===== src/rtl/approx_err_monitor.sv =====
// Error-metric monitor for approximate adders.
// Accepts exact/approximate result pairs over a valid/ready handshake for a
// programmed batch of N samples and accumulates the erroneous-result count,
// the saturating sum of error distances and the maximum error distance.
module approx_err_monitor #(
    parameter int unsigned WIDTH = 16,
    parameter int unsigned CNT_W = 32,
    parameter int unsigned ACC_W = 48
) (
    input  logic             clk,
    input  logic             rst_n,
    input  logic             start,
    input  logic [CNT_W-1:0] num_samples,
    input  logic             in_valid,
    output logic             in_ready,
    input  logic [WIDTH:0]   exact_res,
    input  logic [WIDTH:0]   approx_res,
    output logic             busy,
    output logic             done,
    output logic [CNT_W-1:0] sample_count,
    output logic [CNT_W-1:0] err_count,
    output logic [ACC_W-1:0] ed_sum,
    output logic [WIDTH:0]   max_ed,
    output logic             ed_sat
);

    typedef enum logic [1:0] {StIdle, StRun, StDrain, StDone} state_e;

    state_e             r_state;
    state_e             w_state_nxt;
    logic [CNT_W-1:0]   r_num;
    logic               r_in_ready;
    logic [CNT_W-1:0]   r_sample_count;
    logic [CNT_W-1:0]   r_err_count;
    logic [ACC_W-1:0]   r_ed_sum;
    logic [WIDTH:0]     r_max_ed;
    logic               r_ed_sat;
    logic               r_s1_vld;
    logic [WIDTH:0]     r_s1_ed;
    logic               r_s2_vld;

    logic               w_xfer;
    logic               w_start_ok;
    logic               w_last;
    logic [WIDTH:0]     w_ed;
    logic [ACC_W:0]     w_sum;

    assign w_xfer     = in_valid && r_in_ready;
    assign w_start_ok = start && ((r_state == StIdle) || (r_state == StDone));
    assign w_last     = w_xfer && ((r_sample_count + CNT_W'(1)) == r_num);
    // Magnitude as larger minus smaller, so the difference never wraps.
    assign w_ed       = (exact_res >= approx_res) ? (exact_res - approx_res)
                                                  : (approx_res - exact_res);
    // One extra bit catches accumulator overflow for saturation.
    assign w_sum      = {1'b0, r_ed_sum} + {{(ACC_W - WIDTH){1'b0}}, r_s1_ed};

    // State register.
    always_ff @(posedge clk or negedge rst_n) begin
        if (!rst_n) begin
            r_state <= StIdle;
        end else begin
            r_state <= w_state_nxt;
        end
    end

    // Next-state logic.
    always_comb begin
        w_state_nxt = r_state;
        unique case (r_state)
            StIdle, StDone: begin
                if (start) begin
                    w_state_nxt = (num_samples == '0) ? StDone : StRun;
                end
            end
            StRun: begin
                if (w_last) begin
                    w_state_nxt = StDrain;
                end
            end
            StDrain: begin
                if (!r_s1_vld && !r_s2_vld) begin
                    w_state_nxt = StDone;
                end
            end
            default: w_state_nxt = StIdle;
        endcase
    end

    // Batch control: latch N, registered ready, accepted-sample counter.
    always_ff @(posedge clk or negedge rst_n) begin
        if (!rst_n) begin
            r_num          <= '0;
            r_in_ready     <= 1'b0;
            r_sample_count <= '0;
        end else if (w_start_ok) begin
            r_num          <= num_samples;
            r_in_ready     <= (num_samples != '0);
            r_sample_count <= '0;
        end else begin
            if (w_last) begin
                r_in_ready <= 1'b0;
            end
            if (w_xfer) begin
                r_sample_count <= r_sample_count + CNT_W'(1);
            end
        end
    end

    // Stage 1: register the error distance of each accepted pair.
    always_ff @(posedge clk or negedge rst_n) begin
        if (!rst_n) begin
            r_s1_vld <= 1'b0;
            r_s1_ed  <= '0;
        end else begin
            r_s1_vld <= w_xfer;
            if (w_xfer) begin
                r_s1_ed <= w_ed;
            end
        end
    end

    // Stage 2: fold the stage-1 distance into the batch metrics.
    always_ff @(posedge clk or negedge rst_n) begin
        if (!rst_n) begin
            r_s2_vld    <= 1'b0;
            r_err_count <= '0;
            r_ed_sum    <= '0;
            r_max_ed    <= '0;
            r_ed_sat    <= 1'b0;
        end else if (w_start_ok) begin
            r_s2_vld    <= 1'b0;
            r_err_count <= '0;
            r_ed_sum    <= '0;
            r_max_ed    <= '0;
            r_ed_sat    <= 1'b0;
        end else begin
            r_s2_vld <= r_s1_vld;
            if (r_s1_vld) begin
                if (r_s1_ed != '0) begin
                    r_err_count <= r_err_count + CNT_W'(1);
                end
                if (w_sum[ACC_W]) begin
                    r_ed_sum <= '1;
                    r_ed_sat <= 1'b1;
                end else begin
                    r_ed_sum <= w_sum[ACC_W-1:0];
                end
                if (r_s1_ed > r_max_ed) begin
                    r_max_ed <= r_s1_ed;
                end
            end
        end
    end

    assign in_ready     = r_in_ready;
    assign busy         = (r_state == StRun) || (r_state == StDrain);
    assign done         = (r_state == StDone);
    assign sample_count = r_sample_count;
    assign err_count    = r_err_count;
    assign ed_sum       = r_ed_sum;
    assign max_ed       = r_max_ed;
    assign ed_sat       = r_ed_sat;

endmodule


===== config.mk =====
export PLATFORM = ihp-sg13g2
export DESIGN_NAME = approx_err_monitor
export DESIGN_NICKNAME = d
export VERILOG_FILES = /design/src/rtl/approx_err_monitor.sv
export SDC_FILE = /design/constraint.sdc
export NUM_CORES = 1
export LEC_CHECK = 0
export BUFFER_PORTS_ARGS = -buffer_cell sg13g2_buf_1
export CORE_ASPECT_RATIO = 0.6
export CORE_MARGIN = 20
export CORE_UTILIZATION = 59
export DETAILED_ROUTE_END_ITERATION = 7
export PLACE_DENSITY = 0.89
export SETUP_SLACK_MARGIN = 0.15
export SLEW_MARGIN = 20
export SYNTH_ARGS = -nofsm -noshare
export SYNTH_HDL_FRONTEND = slang
export SYNTH_SLANG_ARGS = --single-unit

===== constraint.sdc =====
create_clock -name clk -period 2.65 [get_ports clk]
set_input_delay 0.1325 -clock clk [delete_from_list [all_inputs] [get_ports clk]]
set_output_delay 0.1325 -clock clk [all_outputs]
set_load 0.03 [all_outputs]

===== ihp-sg13g2_excerpts/config.mk =====
# Excerpt of ihp-sg13g2/config.mk
# The design's config.mk overrides what is set with ?=.
export DONT_USE_CELLS += \
sg13g2_lgcp_1 \
sg13g2_sighold \
sg13g2_slgcp_1 \
sg13g2_dfrbp_2
export MIN_ROUTING_LAYER    ?= Metal2
export MAX_ROUTING_LAYER    ?= Metal5

===== ihp-sg13g2_excerpts/tech.lef =====
# Excerpt of ihp-sg13g2/lef/sg13g2_tech.lef
LAYER Metal2
  TYPE ROUTING ;
  DIRECTION VERTICAL ;
  PITCH 0.48 ;
  WIDTH 0.20 ;
END Metal2
LAYER Metal3
  TYPE ROUTING ;
  DIRECTION HORIZONTAL ;
  PITCH 0.42 ;
  WIDTH 0.20 ;
END Metal3
LAYER Metal4
  TYPE ROUTING ;
  DIRECTION VERTICAL ;
  PITCH 0.48 ;
  WIDTH 0.20 ;
END Metal4
LAYER Metal5
  TYPE ROUTING ;
  DIRECTION HORIZONTAL ;
  PITCH 0.42 ;
  WIDTH 0.20 ;
END Metal5
# Excerpt of ihp-sg13g2/lef/sg13g2_stdcell.lef
SITE CoreSite
  CLASS CORE ;
  SIZE 0.48 BY 3.78 ;
END CoreSite

===== ihp-sg13g2_excerpts/setRC.tcl =====
# Excerpt of ihp-sg13g2/setRC.tcl
# kohm/um and pF/um, for estimates until the routed wires are extracted.
set_layer_rc -layer Metal2 -resistance 2.53519E-03 -capacitance 1.69121E-04
set_layer_rc -layer Metal3 -resistance 1.54329E-03 -capacitance 1.82832E-04
set_layer_rc -layer Metal4 -resistance 6.31424E-04 -capacitance 1.66454E-04
set_layer_rc -layer Metal5 -resistance 6.84051E-04 -capacitance 8.57431E-05
set_wire_rc -signal -resistance 2.07259E-03 -capacitance 1.73072E-04
set_wire_rc -clock -resistance 2.48603E-03 -capacitance 1.44812E-04

===== ihp-sg13g2_excerpts/cells.lib =====
/* An excerpt, not the whole library; the values are those that the flow read. Cells: for some kinds
   of gate, the type with the most total area after synthesis. It also covers part of the worst
   setup path after synthesis. Delay tables are given for some arcs of that path. The other tables
   are samples, cut to their first index points. Other cells, attributes and tables are omitted. */
/* ihp-sg13g2/lib/sg13g2_stdcell_typ_1p20V_25C.lib */
library (sg13g2_stdcell_typ_1p20V_25C) {
  delay_model : table_lookup;
  capacitive_load_unit (1,pf);
  leakage_power_unit : "1pW";
  time_unit : "1ns";
  voltage_unit : "1V";
  nom_temperature : 25;
  nom_voltage : 1.2;
  operating_conditions (sg13g2_stdcell_typ_1p20V_25C) {
    process : 1;
    temperature : 25;
    voltage : 1.2;
  }
  power_lut_template (POWER_7x7ds1) {
    variable_1 : input_transition_time;
    variable_2 : total_output_net_capacitance;
  }
  lu_table_template (TIMING_DELAY_7x7ds1) {
    variable_1 : input_net_transition;
    variable_2 : total_output_net_capacitance;
  }
  power_lut_template (passive_POWER_7x1ds1) {
    variable_1 : input_transition_time;
  }
  cell (sg13g2_dfrbpq_1) {
    area : 48.9888;
    cell_leakage_power : 510.516;
    pin (Q) {
      direction : "output";
      function : "IQ";
      max_capacitance : 0.3;
      timing () {
        related_pin : "CLK";
        timing_sense : non_unate;
        timing_type : rising_edge;
        cell_rise (TIMING_DELAY_7x7ds1) {
          index_1 ("0.0186, 0.0966, 0.174, 0.3294, 0.6408, 1.263, 2.5074");
          index_2 ("0.001, 0.0234, 0.039, 0.0648, 0.108, 0.18, 0.3");
          values ( \
            "0.156312, 0.221556, 0.264872, 0.336742, 0.456284, 0.655461, 0.98727", \
            "0.193883, 0.259702, 0.303134, 0.374646, 0.494267, 0.693571, 1.02603", \
            "0.219552, 0.28525, 0.328671, 0.400172, 0.519756, 0.718981, 1.05283", \
            "0.258003, 0.323679, 0.367198, 0.438686, 0.558207, 0.75734, 1.0894", \
            "0.313349, 0.378983, 0.422406, 0.494019, 0.613563, 0.812697, 1.14462", \
            "0.389671, 0.455303, 0.498808, 0.570266, 0.689911, 0.889149, 1.22102", \
            "0.492522, 0.55849, 0.601935, 0.673454, 0.793027, 0.992345, 1.32417" \
          );
        }
      }
    }
    pin (CLK) {
      direction : "input";
      capacitance : 0.00276968;
      rise_capacitance : 0.00296935;
      fall_capacitance : 0.00253673;
      internal_power () {
        rise_power (passive_POWER_7x1ds1) {
          index_1 ("0.0186, 0.0966, 0.174");
          values ( \
            "0.0110468, 0.0106605, 0.0106869" \
          );
        }
      }
    }
    pin (D) {
      direction : "input";
      capacitance : 0.00141962;
      rise_capacitance : 0.00140953;
      fall_capacitance : 0.00142972;
    }
    pin (RESET_B) {
      direction : "input";
      capacitance : 0.00508666;
      rise_capacitance : 0.00509659;
      fall_capacitance : 0.00507838;
    }
    ff (IQ,IQN) {
      clear : "RESET_B'";
      clocked_on : "CLK";
      next_state : "D";
    }
  }
  cell (sg13g2_mux2_1) {
    area : 18.144;
    cell_leakage_power : 246.339;
    pin (X) {
      direction : "output";
      function : "(!S*A0)+(S*A1)";
      max_capacitance : 0.3;
    }
    pin (A0) {
      direction : "input";
      capacitance : 0.00278055;
      rise_capacitance : 0.00282301;
      fall_capacitance : 0.00273808;
    }
    pin (A1) {
      direction : "input";
      capacitance : 0.00288461;
      rise_capacitance : 0.0029269;
      fall_capacitance : 0.00284232;
    }
    pin (S) {
      direction : "input";
      capacitance : 0.00505031;
      rise_capacitance : 0.00509659;
      fall_capacitance : 0.00500403;
    }
  }
  cell (sg13g2_nand3_1) {
    area : 9.072;
    pin (Y) {
      direction : "output";
      function : "!(A*B*C)";
      max_capacitance : 0.3;
      timing () {
        related_pin : "C";
        timing_sense : negative_unate;
        timing_type : combinational;
        cell_fall (TIMING_DELAY_7x7ds1) {
          index_1 ("0.0186, 0.0966, 0.174, 0.3294, 0.6408, 1.263, 2.5074");
          index_2 ("0.001, 0.0234, 0.039, 0.0648, 0.108, 0.18, 0.3");
          values ( \
            "0.0571511, 0.192513, 0.285443, 0.439264, 0.696317, 1.12471, 1.839", \
            "0.0828929, 0.223763, 0.317191, 0.471129, 0.728545, 1.15743, 1.87152", \
            "0.099889, 0.250183, 0.344842, 0.499122, 0.756678, 1.18554, 1.8998", \
            "0.123249, 0.295429, 0.395541, 0.55316, 0.811579, 1.24064, 1.95658", \
            "0.153729, 0.37037, 0.482429, 0.65214, 0.919915, 1.35218, 2.06685", \
            "0.191117, 0.4857, 0.621321, 0.817591, 1.11162, 1.56554, 2.29138", \
            "0.248953, 0.650458, 0.832689, 1.07665, 1.42319, 1.93123, 2.70611" \
          );
        }
      }
    }
    pin (A) {
      direction : "input";
      capacitance : 0.00287977;
      rise_capacitance : 0.00291574;
      fall_capacitance : 0.0028438;
    }
    pin (B) {
      direction : "input";
      capacitance : 0.00300949;
      rise_capacitance : 0.00311491;
      fall_capacitance : 0.00290407;
    }
    pin (C) {
      direction : "input";
      capacitance : 0.00297917;
      rise_capacitance : 0.00310025;
      fall_capacitance : 0.00285809;
    }
  }
  cell (sg13g2_nor2_1) {
    area : 7.2576;
    cell_leakage_power : 82.9235;
    pin (Y) {
      direction : "output";
      function : "!(A+B)";
      max_capacitance : 0.3;
    }
    pin (A) {
      direction : "input";
      capacitance : 0.00304068;
      rise_capacitance : 0.00301218;
      fall_capacitance : 0.00306918;
    }
    pin (B) {
      direction : "input";
      capacitance : 0.00291906;
      rise_capacitance : 0.00299277;
      fall_capacitance : 0.00284534;
    }
  }
  cell (sg13g2_o21ai_1) {
    area : 9.072;
    cell_leakage_power : 126.64;
    pin (Y) {
      direction : "output";
      function : "!((A1+A2)*B1)";
      max_capacitance : 0.3;
    }
    pin (A1) {
      direction : "input";
      capacitance : 0.00337155;
      rise_capacitance : 0.00346418;
      fall_capacitance : 0.00327892;
    }
    pin (A2) {
      direction : "input";
      capacitance : 0.0033406;
      rise_capacitance : 0.00352754;
      fall_capacitance : 0.00315366;
    }
    pin (B1) {
      direction : "input";
      capacitance : 0.00320963;
      rise_capacitance : 0.00329962;
      fall_capacitance : 0.00311964;
    }
  }
  cell (sg13g2_or4_1) {
    area : 14.5152;
    pin (X) {
      direction : "output";
      function : "(A+B+C+D)";
      max_capacitance : 0.3;
      timing () {
        related_pin : "A";
        timing_sense : positive_unate;
        timing_type : combinational;
        cell_fall (TIMING_DELAY_7x7ds1) {
          index_1 ("0.0186, 0.0966, 0.174, 0.3294, 0.6408, 1.263, 2.5074");
          index_2 ("0.001, 0.0234, 0.039, 0.0648, 0.108, 0.18, 0.3");
          values ( \
            "0.186325, 0.273292, 0.314355, 0.376627, 0.47518, 0.635858, 0.90263", \
            "0.21251, 0.299456, 0.341238, 0.403, 0.501472, 0.662333, 0.928837", \
            "0.231399, 0.318971, 0.360401, 0.422785, 0.520952, 0.681753, 0.948369", \
            "0.259576, 0.349301, 0.391453, 0.454151, 0.552887, 0.713769, 0.980452", \
            "0.297874, 0.392412, 0.436033, 0.500334, 0.599201, 0.760749, 1.0277", \
            "0.342544, 0.448359, 0.494647, 0.560988, 0.661532, 0.823234, 1.09098", \
            "0.390952, 0.517973, 0.570618, 0.642783, 0.748923, 0.912335, 1.18113" \
          );
        }
      }
    }
    pin (A) {
      direction : "input";
      capacitance : 0.00258785;
      rise_capacitance : 0.00260102;
      fall_capacitance : 0.00257468;
    }
    pin (B) {
      direction : "input";
      capacitance : 0.00249715;
      rise_capacitance : 0.00253225;
      fall_capacitance : 0.00246206;
    }
    pin (C) {
      direction : "input";
      capacitance : 0.00246439;
      rise_capacitance : 0.00251537;
      fall_capacitance : 0.00241342;
    }
    pin (D) {
      direction : "input";
      capacitance : 0.00238229;
      rise_capacitance : 0.00248657;
      fall_capacitance : 0.00227801;
    }
  }
  cell (sg13g2_xnor2_1) {
    area : 14.5152;
    cell_leakage_power : 194.767;
    pin (Y) {
      direction : "output";
      function : "!(A^B)";
      max_capacitance : 0.3;
      internal_power () {
        related_pin : "B";
        rise_power (POWER_7x7ds1) {
          index_1 ("0.0186, 0.0966, 0.174");
          index_2 ("0.001, 0.0234");
          values ( \
            "0.00795466, 0.0079216", \
            "0.00761747, 0.00777512", \
            "0.00762305, 0.00778906" \
          );
        }
      }
    }
    pin (A) {
      direction : "input";
      capacitance : 0.00562179;
      rise_capacitance : 0.00565498;
      fall_capacitance : 0.0055886;
    }
    pin (B) {
      direction : "input";
      capacitance : 0.00508831;
      rise_capacitance : 0.00510961;
      fall_capacitance : 0.00506701;
    }
  }
}

After elaboration in Yosys (flattened, before gate mapping)
Cells that the tools add are included.
{"block": "classes", "n_lt_le_gt_ge": 2, "muxes": 23, "reduce_logical": 23, "addsub": 5, "eq_ne": 7}
{"op": "2-to-1 mux 32 bit", "count": 5}
{"op": "2-to-1 mux 48 bit", "count": 3}
{"op": "2-to-1 mux 17 bit", "count": 4}
{"op": "adder 32 x 1 -> 32 bit (second input constant)", "count": 2}
{"op": "adder 48 x 17 -> 49 bit", "count": 1}
{"op": "subtractor 17 bit", "count": 2}
{"op": "equality test 32 bit", "count": 1}
{"op": "zero test 32 bit", "count": 1}
{"op": "nonzero test 32 bit", "count": 1}
{"op": "greater-or-equal comparator 17 bit", "count": 1}
{"op": "> comparator 17 bit", "count": 1}
{"op": "nonzero test 17 bit", "count": 1}
{"op": "nonzero test 2 bit", "count": 6}
{"op": "2-to-1 mux 2 bit", "count": 4}
{"op": "2-to-1 mux 1 bit", "count": 6}
{"op": "!= test 2 bit (second input constant)", "count": 3}
{"op": "one-hot mux 2 bit (3 select lines)", "count": 1}
{"op": "AND reduction 2 bit", "count": 3}
{"op": "equality test 2 bit (second input constant)", "count": 2}
{"op": "logical AND 1 bit", "count": 4}
{"op": "AND reduction 3 bit", "count": 1}
{"op": "equality test 2 x 1 -> 1 bit (second input constant)", "count": 1}
{"op": "zero test 1 bit", "count": 2}
{"op": "zero test 2 bit", "count": 1}
{"op": "other kinds (2)", "count": 3}
{"block": "totals", "ff_bits": 184, "inputBits": 70}

Depth between registers and ports, before layout
{"block": "logic_depth", "ltp_word": 5, "depth_mapped": 17}

Worst setup path after synthesis
No wires, ideal clock.
{"block": "synth_path", "kind": "flip-flop to flip-flop", "from": "register r_ed_sum[1], in the netlist ed_sum[1]", "to": "register r_ed_sum[0], in the netlist ed_sum[0]", "arrival_time_ns": 2.131, "setup_ns": 0.128, "path_stages_with_launch": 16, "slack_ns": 0.391, "path_buffers": 3, "synth_period_minus_slack_ns": 2.259, "cell_sequence": "dfrbpq_1 > a22oi_1 > o21ai_1 > a221oi_1 > nor4_2 > a21o_2 > a22oi_1 > or4_1 > o21ai_1 > nand4_1 > buf_4 > nor3_2 > nand3_1 > buf_4 > buf_16 > o21ai_1"}
{"block": "synth_via", "elab_chain_cells": 4}
{"element": "start: declaration", "line_no": "35", "source": "logic [ACC_W-1:0] r_ed_sum;"}
{"element": "start signal: assignment", "line_no": "146", "source": "r_ed_sum <= w_sum[ACC_W-1:0];"}
{"element": "adder 48 x 17 -> 49 bit", "line_no": "55", "source": "assign w_sum = {1'b0, r_ed_sum} + {{(ACC_W - WIDTH){1'b0}}, r_s1_ed};"}
{"element": "2-to-1 mux 48 bit", "line_no": "142", "source": "if (w_sum[ACC_W]) begin"}
{"element": "2-to-1 mux 48 bit", "line_no": "138", "source": "if (r_s1_vld) begin"}
{"element": "2-to-1 mux 48 bit", "line_no": "130", "source": "end else if (w_start_ok) begin"}
Every way passes these cells. The select of a mux whose other input is x is not followed.
A chain may end at the register's enable or synchronous reset.

Final worst setup path
{"block": "layout_path", "from": "register r_sample_count[3], in the netlist sample_count[3]", "to": "register r_state[1]"}
{"block": "layout_via", "elab_chain_cells": 5}
{"element": "start: declaration", "line_no": "33", "source": "logic [CNT_W-1:0] r_sample_count;"}
{"element": "start signal: assignment", "line_no": "104", "source": "r_sample_count <= r_sample_count + CNT_W'(1);"}
{"element": "adder 32 x 1 -> 32 bit", "line_no": "50", "source": "assign w_last = w_xfer && ((r_sample_count + CNT_W'(1)) == r_num);"}
{"element": "equality test 32 bit", "line_no": "50"}
{"element": "logical AND 1 bit", "line_no": "50"}
{"element": "!= test 2 bit (no source line)"}
{"element": "AND reduction 3 bit (no source line)"}
{"element": "end signal: assignment", "line_no": "60", "source": "r_state <= StIdle;"}
{"element": "end signal: assignment", "line_no": "62", "source": "r_state <= w_state_nxt;"}
{"element": "end: declaration", "line_no": "29", "source": "state_e r_state;"}
Every way passes these cells.

Use of the excerpt's cells after synthesis
{"cell": "dfrbpq_1", "count": 184, "area_um2": 9013.9}
{"cell": "xnor2_1", "count": 93, "area_um2": 1349.9}
{"cell": "nor2_1", "count": 160, "area_um2": 1161.2}
{"cell": "o21ai_1", "count": 120, "area_um2": 1088.6}
{"cell": "mux2_1", "count": 56, "area_um2": 1016.1}
{"cell": "nand3_1", "count": 49, "area_um2": 444.5}
{"cell": "or4_1", "count": 6, "area_um2": 87.1}
{"cell": "types not in the excerpt (30)", "count": 829, "area_um2": 8075.4}
{"cell": "all cells", "count": 1497, "area_um2": 22236.8}

Worst setup path after synthesis, arc by arc
No wires, ideal clock.
{"block": "synth_path_start", "kind": "flip-flop to flip-flop", "launch_clock_arrival_ns": 0.0000}
{"cell": "dfrbpq_1", "pins": "CLK->Q", "edge_in_out": "rise->rise", "input_transition_ns": 0.0000, "load_pF": 0.0420, "cell_delay_ns": 0.2640}
{"cell": "a22oi_1", "pins": "A2->Y", "edge_in_out": "rise->fall", "input_transition_ns": 0.1774, "load_pF": 0.0060, "cell_delay_ns": 0.1254}
{"cell": "o21ai_1", "pins": "A2->Y", "edge_in_out": "fall->rise", "input_transition_ns": 0.0797, "load_pF": 0.0086, "cell_delay_ns": 0.1367}
{"cell": "a221oi_1", "pins": "B2->Y", "edge_in_out": "rise->fall", "input_transition_ns": 0.1264, "load_pF": 0.0057, "cell_delay_ns": 0.1104}
{"cell": "nor4_2", "pins": "B->Y", "edge_in_out": "fall->rise", "input_transition_ns": 0.0880, "load_pF": 0.0140, "cell_delay_ns": 0.2073}
{"cell": "a21o_2", "pins": "B1->X", "edge_in_out": "rise->rise", "input_transition_ns": 0.1815, "load_pF": 0.0060, "cell_delay_ns": 0.1264}
{"cell": "a22oi_1", "pins": "A1->Y", "edge_in_out": "rise->fall", "input_transition_ns": 0.0340, "load_pF": 0.0052, "cell_delay_ns": 0.0688}
{"cell": "or4_1", "pins": "A->X", "edge_in_out": "fall->fall", "input_transition_ns": 0.0584, "load_pF": 0.0061, "cell_delay_ns": 0.2196}
{"cell": "o21ai_1", "pins": "A1->Y", "edge_in_out": "fall->rise", "input_transition_ns": 0.0521, "load_pF": 0.0087, "cell_delay_ns": 0.1334}
{"cell": "nand4_1", "pins": "B->Y", "edge_in_out": "rise->fall", "input_transition_ns": 0.1228, "load_pF": 0.0036, "cell_delay_ns": 0.1247}
{"cell": "buf_4", "pins": "A->X", "edge_in_out": "fall->fall", "input_transition_ns": 0.1012, "load_pF": 0.0242, "cell_delay_ns": 0.1177}
{"cell": "nor3_2", "pins": "B->Y", "edge_in_out": "fall->rise", "input_transition_ns": 0.0358, "load_pF": 0.0149, "cell_delay_ns": 0.1326}
{"cell": "nand3_1", "pins": "C->Y", "edge_in_out": "rise->fall", "input_transition_ns": 0.1430, "load_pF": 0.0036, "cell_delay_ns": 0.1097}
{"cell": "buf_4", "pins": "A->X", "edge_in_out": "fall->fall", "input_transition_ns": 0.0638, "load_pF": 0.0710, "cell_delay_ns": 0.1331}
{"cell": "buf_16", "pins": "A->X", "edge_in_out": "fall->fall", "input_transition_ns": 0.0680, "load_pF": 0.0312, "cell_delay_ns": 0.0920}
{"cell": "o21ai_1", "pins": "B1->Y", "edge_in_out": "fall->rise", "input_transition_ns": 0.0235, "load_pF": 0.0014, "cell_delay_ns": 0.0291}
{"block": "synth_path_end", "arrival_time_ns": 2.1310, "required_ns": 2.5217, "slack_ns": 0.3907}

==> insert_results.sql <==
INSERT INTO impl_metrics (metric_group, metric, value, unit) VALUES
('sta', 'maxClockFrequency', '410', 'MHz'),
('cts', 'clock-root-buffer', 'buf_8', ''),
('synthesis', 'yosys.area.top_type_share', '40.5', '%'),
('grt', 'grt-ovfl-total', '0', ''),
('finish', 'final_common_cell', 'buf_1', ''),
('pwr', 'p_sw_share', '19.1', '%'),
('finish', 'drive_gt1_share', '4.70', '%'),
('drt', 'routed_wire_length_per_instance', '31.0', 'um'),
('run_status', 'result_of_the_run', 'finished, violations left', ''),
('synthesis', 'number_of_nets_produced_by_synthesis', '1567', ''),
('drt', 'antenna_violating_nets_post_route', '0', ''),
('drt', 'drtPass1Iterations', '5', ''),
('sta', 'finalHoldViolations', '0', ''),
('worst_setup_path', 'worst_setup_path_endpoint', 'r_state[1]$_DFFE_PN0P_', ''),
('synthesis', 'synth_sequential_area_ratio', '40.5', '%'),
('die', 'die_area', '55300', 'um^2'),
('worst_setup_path', 'critical_path.top_delay_family', 'simple AND/OR/NAND/NOR gates', ''),
('synthesis', 'synth.largest_area_cell', 'dfrbpq_1', ''),
('worst_setup_path', 'timing.critical_path.slowest_stage_cell', 'and4_2', ''),
('grt', 'first_global_vias', '12000', ''),
('die', 'floorplan.die.width', '291', 'um'),
('worst_setup_path', 'path_depth', '13', ''),
('worst_setup_path', 'worst_r2r_endpoint', 'r_state[1]$_DFFE_PN0P_', ''),
('drt', 'wl', '56700', 'um'),
('drt', 'vias_per_cell', '6.74', ''),
('sta', 'setup-violations-final', '0', ''),
('pwr', 'power.combinational.fraction', '8.6', '%'),
('finish', 'diodes', '0', ''),
('placement', 'dp.final_hpwl', '41900', 'um'),
('sta', 'layout_worst_path_cycle_share', '92.0', '%'),
('placement', 'final_weighted_congestion_of_routability_driven_global_placement', '0.551', ''),
('worst_setup_path', 'reg2reg_setup_slack', '210', 'ps'),
('grt', 'grt_pass1_wl', '85200', 'um'),
('finish', 'nets', '1892', ''),
('synthesis', 'ys_ff_latch', '184', ''),
('worst_setup_path', 'worst-path-max-fanout', '6', ''),
('synthesis', 'yosys.area_share.xor_xnor', '10.8', '%'),
('synthesis', 'synth.top_cells.by_area', 'dfrbpq_1 (41%), xnor2_1 (6.1%), nor2_1 (5.2%), o21ai_1 (4.9%), xor2_1 (4.7%)', ''),
('cts', 'cts_tree', 'built', ''),
('finish', 'finalCoreUtilization', '70.3', '%'),
('worst_setup_path', 'cp-end-kind', 'flop', ''),
('cts', 'cts-buffers-inserted', '49', ''),
('pwr', 'internal-power', '5.81', 'mW'),
('synthesis', 'synth_area_per_cell', '14.9', 'um^2'),
('worst_hold_path', 'hp-class', 'in2reg', ''),
('die', 'floorplan.io_pins', '203', ''),
('sta', 'fanout_violations', '1', ''),
('grt', 'grt_start_max_net_pins', '17', ''),
('placement', 'placement.io_buffers', '202', ''),
('synthesis', 'netlist_instances', '1497', ''),
('sta', 'rsz0062_at_grt', 'true', ''),
('pwr', 'overall_power_of_the_completed_layout', '7.19', 'mW'),
('worst_setup_path', 'timing.critical_path.slowest_cell_delay', '270', 'ps'),
('run_status', 'violations_in_the_final_reports', 'fanout limit', ''),
('cts', 'clock_tree.htree_level_count', '5', ''),
('sta', 'worst_clock_skew', '11.0', 'ps'),
('flow_run', 'max_cap_viol_count', '0', ''),
('cts', 'clock_path_buffers', '3', ''),
('worst_setup_path', 'worst_r2r_path_depth', '13', ''),
('synthesis', 'fraction_of_the_mapped_netlist_area_in_simple_logic_gates', '26.0', '%'),
('synthesis', 'synth.yosys.warnings', '1', ''),
('finish', 'filler_cell_count', '1638', ''),
('sta', 'tns', '0', 'ps'),
('worst_setup_path', 'timing.critical_path.from', 'sample_count[3]$_DFFE_PN0P_', ''),
('pwr', 'power.share.clock', '37.9', '%'),
('die', 'tapcell.inserted', '0', ''),
('cts', 'worstSkewPairLatency', '380', 'ps'),
('cts', 'clock_sink_count', '184', ''),
('synthesis', 'synth_comb_area_leader', 'simple AND/OR/NAND/NOR gates', ''),
('pwr', 'p_leak', '866', 'nW'),
('worst_setup_path', 'critical_path_required', '2890', 'ps');
[per-layer routing]
layer	vias up	track usage (%)	wire length, um
Metal4	9	0.896	4090
Metal1	5890	-	-
Metal2	5786	31.4	26900
Metal3	636	21.5	25600
Metal5	-	0	84
[how the worst min path moves through the flow]
stage	from	endpoint	slack (ps)	cells after the start
floorplan	rst_n	ed_sat$_DFFE_PN0P_	230	0
global placement	ed_sat$_DFFE_PN0P_	ed_sat$_DFFE_PN0P_	290	2
detailed placement	ed_sat$_DFFE_PN0P_	ed_sat$_DFFE_PN0P_	300	2
CTS	approx_res[15]	r_s1_ed[16]$_DFFE_PN0P_	80	5
global route	approx_res[15]	r_s1_ed[16]$_DFFE_PN0P_	120	5
finish	approx_res[15]	r_s1_ed[16]$_DFFE_PN0P_	100	5
[Yosys cell counts]
master    count
a21oi_2       1
or4_1         6
buf_1        69
nand4_1      36
and2_1       32
inv_2         2
xor2_1       72
a21o_1       17
buf_16        3
o21ai_1     120
and3_2        1
nor4_2        5
nand2_2       1
xnor2_1      93
buf_2        25
buf_4         5
mux2_1       56
nand2b_1     52
or2_1        15
a21oi_1      87
and3_1       12
nor4_1       24
nand3_1      49
buf_8         3
nor3_1       50
a221oi_1     21
nand3b_1     17
inv_1        80
a21o_2        1
dfrbpq_1    184
or3_1         7
nor3_2        1
nand2_1     131
nor2b_1      25
nor2_1      160
a22oi_1      13
and4_1       21
[stage by stage]
stage	instances	worst slack [ps]	area, um^2
2_1_floorplan	1497	391	22200
3_3_place_gp	1719	130	23600
3_5_place_dp	1719	-6.21	23600
4_1_cts	1813	170	25800
5_1_grt	1828	86.9	25900
6_report	1828	213	25900
[area by class of cell]
type	count	area (um^2)	area share, %
Sequential cell	184	9020	34.8
Timing Repair Buffer	379	3100	12.0
Clock inverter	8	43.5	0.168
Inverter	82	450	1.74
Clock buffer	49	1500	5.80
Multi-Input combinational cell	1126	11800	45.5
[state kept, by name (all words and copies together), names as in the netlist, 2 cells and up]
signal and cells:
err_count 32, r_state 2, r_s1_ed 17, r_num 32, ed_sum 48, sample_count 32, max_ed 17
[timing repair]
action	4_1_cts	5_1_grt
gates resized for setup	0	12
hold buffers	33	0
setup buffers	4	15
hold endpoints to repair	33	0
pin swaps	3	14
endpoints found under the setup margin	36	71
[power groups by stage]
stage	clock (mW)	combinational (mW)	sequential, mW
after floorplan	0	0.291	3.93
after global placement	0	0.550	3.87
after detailed placement	0	0.567	3.87
after CTS	2.71	0.604	3.84
after global routing	2.86	0.668	3.85
final	2.73	0.617	3.85
[cells by family after synthesis]
family                    count (synthesis)
buffers and inverters                   187
muxes                                    56
AOI/OAI and AO/OA                       260
xor gates and xnor gates                165
DFF                                     184
and+or+nand+nor                         645
[worst reg2reg max path: cells and delay by family, from the launching register on]
kind / cells / stage delay [ps]
AO/OA/AOI/OAI: 2 / 120
XOR/XNOR: 1 / 140
buffers and inverters: 2 / 260
flip-flops: 1 / 240
AND/OR/NAND/NOR: 8 / 1560
Note: power is estimated with default switching activity, not from simulation.
